<file path="config.mk">
export PLATFORM = ihp-sg13g2
export DESIGN_NAME = seq_tx1001_flat
export DESIGN_NICKNAME = d
export VERILOG_FILES = /design/src/rtl/seq_tx1001_if.sv /design/src/rtl/seq_tx1001.sv /design/src/flat_wrapper.sv
export SDC_FILE = /design/constraint.sdc
export NUM_CORES = 1
export LEC_CHECK = 0
export BUFFER_PORTS_ARGS = -buffer_cell sg13g2_buf_2
export CORE_AREA = 20 20 83 86
export CTS_CLUSTER_SIZE = 4
export DETAILED_ROUTE_END_ITERATION = 8
export DIE_AREA = 0 0 103 106
export PLACE_DENSITY_LB_ADDON = 0.08
export REMOVE_ABC_BUFFERS = 1
export SLEW_MARGIN = 20
export SYNTH_ARGS = -nofsm -noshare
export SYNTH_HDL_FRONTEND = slang
export SYNTH_SLANG_ARGS = --single-unit
</file>
<file path="constraint.sdc">
create_clock -name clk -period 2.5 [get_ports clk]
set_clock_uncertainty 0.05 [all_clocks]
set_input_delay 0.125 -clock clk [delete_from_list [all_inputs] [get_ports clk]]
set_output_delay 0.125 -clock clk [all_outputs]
set_load 0.05 [all_outputs]
</file>
<file path="src/rtl/seq_tx1001_if.sv">
// Parallel-in / serial-out handshake bundle between a frame requester and the
// 1001-sync frame transmitter.
interface seq_tx1001_if #(
    parameter int DATA_W = 8
);
    logic              start;
    logic [DATA_W-1:0] data;
    logic              x;
    logic              busy;
    logic              done;

    modport master (
        output start,
        output data,
        input  x,
        input  busy,
        input  done
    );

    modport slave (
        input  start,
        input  data,
        output x,
        output busy,
        output done
    );
endinterface

</file>
<file path="src/rtl/seq_tx1001.sv">
// Serial frame transmitter: sync 1,0,0,1, payload MSB first, optional even parity.
// All outputs are registered; x_q always holds the bit for the cycle after the edge.
module seq_tx1001 #(
    parameter int DATA_W    = 8,
    parameter bit PARITY_EN = 1'b1
) (
    input  logic         clk,
    input  logic         reset,
    seq_tx1001_if.slave  bus
);
    localparam int CNT_W = $clog2((DATA_W > 4) ? DATA_W : 4);
    localparam logic [CNT_W-1:0] SYNC_LAST = CNT_W'(3);
    localparam logic [CNT_W-1:0] DATA_LAST = CNT_W'(DATA_W - 1);

    typedef enum logic [1:0] {
        IDLE = 2'd0,
        SYNC = 2'd1,
        DATA = 2'd2,
        PAR  = 2'd3
    } state_t;

    state_t            state_q;
    logic [CNT_W-1:0]  cnt_q;
    logic [DATA_W-1:0] shreg_q;
    logic              par_q;
    logic              x_q;
    logic              busy_q;
    logic              done_q;

    // Each branch loads the state/index that holds during the next cycle and
    // the bit that goes with it, so x_q never depends on inputs combinationally.
    always_ff @(posedge clk or negedge reset) begin
        if (!reset) begin
            state_q <= IDLE;
            cnt_q   <= '0;
            shreg_q <= '0;
            par_q   <= 1'b0;
            x_q     <= 1'b0;
            busy_q  <= 1'b0;
            done_q  <= 1'b0;
        end else begin
            done_q <= 1'b0;
            case (state_q)
                IDLE: begin
                    x_q    <= 1'b0;
                    busy_q <= 1'b0;
                    if (bus.start) begin
                        state_q <= SYNC;
                        cnt_q   <= '0;
                        shreg_q <= bus.data;
                        par_q   <= ^bus.data;
                        x_q     <= 1'b1;
                        busy_q  <= 1'b1;
                    end
                end
                SYNC: begin
                    if (cnt_q == SYNC_LAST) begin
                        state_q <= DATA;
                        cnt_q   <= '0;
                        x_q     <= shreg_q[DATA_W-1];
                        shreg_q <= shreg_q << 1;
                    end else begin
                        cnt_q <= cnt_q + CNT_W'(1);
                        // Sync pattern 1,0,0,1: only index 3 is high after index 0.
                        x_q   <= (cnt_q == CNT_W'(2));
                    end
                end
                DATA: begin
                    if (cnt_q == DATA_LAST) begin
                        if (PARITY_EN) begin
                            state_q <= PAR;
                            x_q     <= par_q;
                        end else begin
                            state_q <= IDLE;
                            cnt_q   <= '0;
                            x_q     <= 1'b0;
                            busy_q  <= 1'b0;
                            done_q  <= 1'b1;
                        end
                    end else begin
                        cnt_q   <= cnt_q + CNT_W'(1);
                        x_q     <= shreg_q[DATA_W-1];
                        shreg_q <= shreg_q << 1;
                    end
                end
                PAR: begin
                    state_q <= IDLE;
                    cnt_q   <= '0;
                    x_q     <= 1'b0;
                    busy_q  <= 1'b0;
                    done_q  <= 1'b1;
                end
                default: begin
                    state_q <= IDLE;
                    cnt_q   <= '0;
                    x_q     <= 1'b0;
                    busy_q  <= 1'b0;
                end
            endcase
        end
    end

    assign bus.x    = x_q;
    assign bus.busy = busy_q;
    assign bus.done = done_q;
endmodule

</file>
<file path="src/flat_wrapper.sv">
// flat-port wrapper written by rule: the top's interface ports become plain ports
module seq_tx1001_flat 
#(
    parameter int DATA_W    = 8,
    parameter bit PARITY_EN = 1'b1
)
  (clk, reset, bus_start, bus_data, bus_x, bus_busy, bus_done);
  seq_tx1001_if #(.DATA_W(DATA_W)) bus_i ();
  input  logic clk;
  input  logic reset;
  input wire logic [$bits(bus_i.start)-1:0] bus_start;
  input wire logic [$bits(bus_i.data)-1:0] bus_data;
  output wire logic [$bits(bus_i.x)-1:0] bus_x;
  output wire logic [$bits(bus_i.busy)-1:0] bus_busy;
  output wire logic [$bits(bus_i.done)-1:0] bus_done;
  assign bus_i.start = bus_start;
  assign bus_i.data = bus_data;
  assign bus_x = bus_i.x;
  assign bus_busy = bus_i.busy;
  assign bus_done = bus_i.done;
  seq_tx1001 #(.DATA_W(DATA_W), .PARITY_EN(PARITY_EN)) u_core (.clk(clk), .reset(reset), .bus(bus_i));
endmodule
</file>
==> flow_summary.toml, run 1 <==
[synth]
yosysWarnings = 1
synth.yosys.seq_area_share = 0.4448
syn_inst = 99
ys_ff_latch = 17
synth_top_area_frac = 0.4448
synth-main-ff-cell = "dfrbpq_1"
netlist_area_sq_um = 1872
syn_avg_cell_area_sq_um = 18.91
synth_area_leaders = "dfrbpq_1 (44%), mux2_1 (15%), o21ai_1 (5.3%)"
yosys.area.top_type = "dfrbpq_1"
synth_cell_type_count = 26

[setup_path]
worstSetupPathType = "reg -> reg"
max_stage_delay_ns = 0.53
crit-reg2reg-launch = "u_core.state_q[1]"
crit_path_end_kind = "flop"
r2r_end = "u_core.shreg_q[6]"
startpoint_type = "flop"
crit_chain = "buf_1 -> nor2b_2 -> a221oi_1 -> mux2_1"
r2r_setup_slack_ns = 1.01
cp.depth = 4
startpoint = "u_core.state_q[1]"
crit_required_ns = 2.52
slowest_stage = "a221oi_1"
cp_top_family = "compound AO/OA/AOI/OAI gates"
critPathMaxFanout = 8
crit_path_end = "u_core.shreg_q[6]"
reg2reg_depth = 4
critPathBufInv = 1
critPathArrivalTime_ns = 1.51

[detailed_routing]
vias = 730
ant_nets = 0
wl_per_cell_microns = 23.23
drt-pass1-iter-count = 7
drc_errors = 0
vias_per_cell = 6.033
drt_iter0_drc = 35
wl_mm = 2.811

[final_layout]
drive_above_1_share = 0.1983
syn2layout_area_growth_pct = 3.779
diodes = 0
final_util = 0.5149
final_nets = 131

[clock_network]
numCtsBuffers = 5
tritoncts = "built"
h-tree-depth = 2
clockBufferDepth = 2
hold_buffers = 0
clkTransAtPathRegs_ns = 0.06
cts_root_buf = "buf_2"
cts_resized = 0
cts_setup_buffers = 0
cts.sinks = 17
clkLatencyLatePin_ns = 0.19

[global_route]
antenna_found_initial = 0
grt_pass1_vias = 798
grt_max_degree = 9
overflow = 0
grt_use_total = 0.03988
grt_first_pass_wirelength_mm = 4.579

[placed_design]
io_buffers = 13
dp_hpwl_mm = 2.158
routabilityCongestion = 0.4787
dpl_worst_slack_ns = 1.009

[timing]
fin_crit_sh = 0.5963
drv_fanout = 0
hold_violations = 0
slew-limit-headroom = 0.7467
clock.fmax_ghz = 0.6709
report.final.slew_viol_count = 0
setup_ws_ns = 1.009
setup_tns_ns = 0
worst_pin_slew_ns = 0.6351
setup_viol = 0
min_period_ns = 1.491
rsz0062_at_grt = "no"

[floorplanning]
num_rows = 16
die_area_sq_um = 10920
die_y_microns = 106
io_pins = 14
tapCellCount = 0
core-area_sq_um = 3774
die_x_microns = 103
initial_core_util = 0.4962

[power]
power.leakage_uw = 0.1236
total_power_uw = 1196
p_per_area_nw_per_um2 = 615.4
ir_worst_vdd_v = 0.006121

[flow_run]
drv_cap = 0

[min_path]
min_path_type = "in -> async"

[outcome]
status = "complete, no violations"
==> layout make-up <==
type	instances	area, sq um
Clock buffer	5	45.36
Inverter	4	21.77
Multi-Input combinational cell	73	865.5
Sequential cell	17	832.8
Fill cell	220	1831
Clock inverter	3	16.33
Timing Repair Buffer	19	161.5
==> layout by cell type, fill, tap and decap left out <==
cell type and count:
buf_2 18, dfrbpq_1 17, mux2_1 15, o21ai_1 11, nand2_1 9, inv_1 7
xnor2_1 6, buf_1 6, nor2_1 4, a21oi_1 4, a21o_1 3, and2_1 2
nand2b_2 2, nand2b_1 2, nand3_1 2, nand2_2 2, and3_1 2, a221oi_1 2
nand4_1 1, nor2b_1 1, or2_1 1, nor2b_2 1, nor2_2 1, a22oi_1 1
xor2_1 1
==> worst reg2reg max path, stage by stage, from the launching register on <==
cell	delay [ns]
dfrbpq_1	0.27
buf_1	0.16
nor2b_2	0.08
a221oi_1	0.53
mux2_1	0.28
==> cell families after synthesis <==
logic type,Yosys count,synth area share
AND/OR/NAND/NOR,30,0.1483
AO/OA/AOI/OAI,21,0.1143
flip-flops,17,0.4448
multiplexers,15,0.1454
buffers and inverters,9,0.09303
XOR/XNOR,7,0.05426
==> per-stage QoR <==
step                hold slack (ns)  instance area [sq um]  cells
finish                       0.1032                   1943    121
global route                0.08251                   1943    121
CTS                         0.09877                   1943    121
detailed placement           0.2488                   1882    113
global placement             0.2605                   1882    113
floorplan                    0.1720                   1720     94
==> flip-flops by register name, summed over array words and instances (netlist names) <==
signal / cells
u_core.bus.busy: 1
u_core.bus.done: 1
u_core.bus.x: 1
u_core.cnt_q: 3
u_core.par_q: 1
u_core.shreg_q: 8
u_core.state_q: 2
==> worst min-delay path by stage <==
stage | to | slack, ns
3_5_place_dp | u_core.bus.busy | 0.25
2_1_floorplan | u_core.bus.busy | 0.17
5_1_grt | u_core.shreg_q[0] | 0.08
4_1_cts | u_core.shreg_q[0] | 0.1
3_3_place_gp | u_core.shreg_q[2] | 0.26
6_report | u_core.shreg_q[0] | 0.10
==> cell usage after synthesis, types with 2 or more instances <==
cell       n
dfrbpq_1  17
mux2_1    15
buf_8      2
and3_1     2
a21oi_1    4
and2_1     2
inv_1      4
nand2b_1   2
nand2_2    2
nand2_1    9
buf_16     2
nand3_1    2
a21o_1     3
a221oi_1   2
nor2_1     4
xnor2_1    6
o21ai_1   11
nand2b_2   2
==> report_power, final <==
group / internal (uW) / switching [uW] / total (uW)
sequential: 552 / 60.6 / 613
clock: 43.3 / 61.9 / 105
combinational: 250 / 228 / 478
total: 846 / 350 / 1200
==> layer usage <==
metal | vias to the layer above | GRT usage | wire, microns
Metal1 | 394 | - | -
Metal4 | 0 | 0 | 36
Metal5 | - | 0 | 0
Metal2 | 330 | 0.09241 | 1404
Metal3 | 6 | 0.07011 | 1370
Power figures use the tool's default switching activity.
==> run 2, diff against run 1 <==
- clock period: 2.5 -> 1.3 ns (I/O delays scaled with it)
==> run 2 against run 1 <==
Global-route usage rose by 0.33 points. Worst setup slack got worse by 0.88 ns. Sequential power rose by 92%. Utilization rose by 0.58 points.
==> flow_summary.toml, run 2 (synthesis results as in run 1) <==
[timing]
fin_crit_sh = 0.8979
worst_pin_slew_ns = 0.2083
drv_fanout = 0
hold_violations = 0
slew-limit-headroom = 0.9169
min_period_ns = 1.167
clock.fmax_ghz = 0.8567
setup_tns_ns = 0
setup_viol = 0
report.final.slew_viol_count = 0
rsz0062_at_grt = "no"

[final_layout]
nFillCells = 231
largest_reg_flops = 8
top_register = "u_core.shreg_q"
final_util = 0.5207
drive_above_1_share = 0.1935
final_common_cell = "buf_2"
final_nets = 134
fin_cells = 124
syn2layout_area_growth_pct = 4.942
diodes = 0
final_cell_mix = "buf_2 (18), dfrbpq_1 (17), mux2_1 (15), o21ai_1 (11)"
reg_top3 = "u_core.shreg_q: 8 flops, u_core.cnt_q: 3 flops, u_core.state_q: 2 flops"
stdcell_area_sq_um = 1965

[placed_design]
placed_cells = 116
io_buffers = 13
dp_hpwl_mm = 2.269
routabilityCongestion = 0.4754
postPlaceCellArea_sq_um = 1903

[floorplanning]
die_y_microns = 106
num_rows = 16
die_x_microns = 103
initial_core_util = 0.4962
tapCellCount = 0
die_area_sq_um = 10920
io_pins = 14
core-area_sq_um = 3774

[detailed_routing]
vias_per_cell = 6.089
ant_nets = 0
drc_errors = 0
wl_mm = 3.022
drt_iter0_drc = 66
drt-pass1-iter-count = 4
vias = 755
wl_per_cell_microns = 24.37

[global_route]
grt_first_pass_wirelength_mm = 4.960
antenna_found_initial = 0
grt_max_degree = 9
grt_use_total = 0.04316
overflow = 0
grt_pass1_vias = 846

[setup_path]
crit_chain = "and3_1 -> nor2_1 -> a221oi_1 -> buf_1 -> mux2_1"
max_stage_delay_ns = 0.27
critPathMaxFanout = 8
r2r_end = "u_core.shreg_q[6]"
r2r_setup_slack_ns = 0.13
crit_required_ns = 1.32
crit_path_end_kind = "flop"
crit-reg2reg-launch = "u_core.cnt_q[1]"
reg2reg_depth = 5
slowest_stage = "dfrbpq_1"
startpoint_type = "flop"
worstSetupPathType = "reg -> reg"
critPathArrivalTime_ns = 1.19

[flow_run]
drv_cap = 0

[clock_network]
cts_resized = 0
numCtsBuffers = 5
cts.sinks = 17
clkTransAtPathRegs_ns = 0.07
tritoncts = "built"
cts_setup_buffers = 0
hold_buffers = 0
clockBufferDepth = 2
clkLatencyLatePin_ns = 0.20
cts_root_buf = "buf_2"
h-tree-depth = 2

[power]
power.leakage_uw = 0.1212
p_per_area_nw_per_um2 = 1187
ir_worst_vdd_v = 0.005449

[outcome]
status = "complete, no violations"

[min_path]
min_path_type = "in -> async"
## run 2: cell types whose count changed in the layout (fill, tap and decap cells not counted), sizes merged
cell  change
buf       +3
## run 2: metal layers
metal	part of all wire	routed length, microns	vias up	track usage
Metal4	0.018	55	0	0
Metal1	-	-	399	-
Metal5	0	0	-	0
Metal2	0.50	1517	342	0.1021
Metal3	0.48	1449	14	0.07439
## run 2: critical path: cells and delay by family (launching register included)
kind / cells / cell delay (ns)
buffers and inverters: 1 / 0.22
and+or+nand+nor: 2 / 0.21
AOI/OAI and AO/OA: 1 / 0.09
DFF: 1 / 0.27
muxes: 1 / 0.20
## run 2: where the power goes
group / internal (uW) / total (uW) / switching (uW)
Clock: 83.5 / 213 / 129
Combinational: 487 / 941 / 454
Sequential: 1060 / 1180 / 118
Total: 1630 / 2330 / 701
## run 2: worst max path at each step
| stage | startpoint | end | slack (ns) | cells after the start |
|---|---|---|---|---|
| 2_1_floorplan | u_core.state_q[1] | u_core.shreg_q[1] | 0.05 | 3 |
| 3_3_place_gp | u_core.cnt_q[1] | u_core.shreg_q[2] | 0.17 | 5 |
| 3_5_place_dp | u_core.cnt_q[1] | u_core.shreg_q[1] | 0.15 | 5 |
| 4_1_cts | u_core.cnt_q[1] | u_core.shreg_q[6] | 0.12 | 5 |
| 5_1_grt | u_core.cnt_q[1] | u_core.shreg_q[6] | 0.04 | 5 |
| 6_report | u_core.cnt_q[1] | u_core.shreg_q[6] | 0.13 | 5 |
## run 2: cell type report
class	count	area, sq um	area share
sequential	17	832.8	0.4238
timing repair buffer	22	183.3	0.09326
inverter	4	21.77	0.01108
clock buffer	5	45.36	0.02308
clock inverter	3	16.33	0.008310
multi-input combinational	73	865.5	0.4404
## run 2: through the flow
stage	power (uW)	setup slack (ns)	hold slack [ns]
CTS	2346	0.1211	0.01572
detailed placement	2132	0.1547	0.2229
global route	2477	0.04179	0.002637
global placement	2122	0.1718	0.2194
finish	2333	0.1328	0.01540
floorplan	1897	0.05121	0.1120
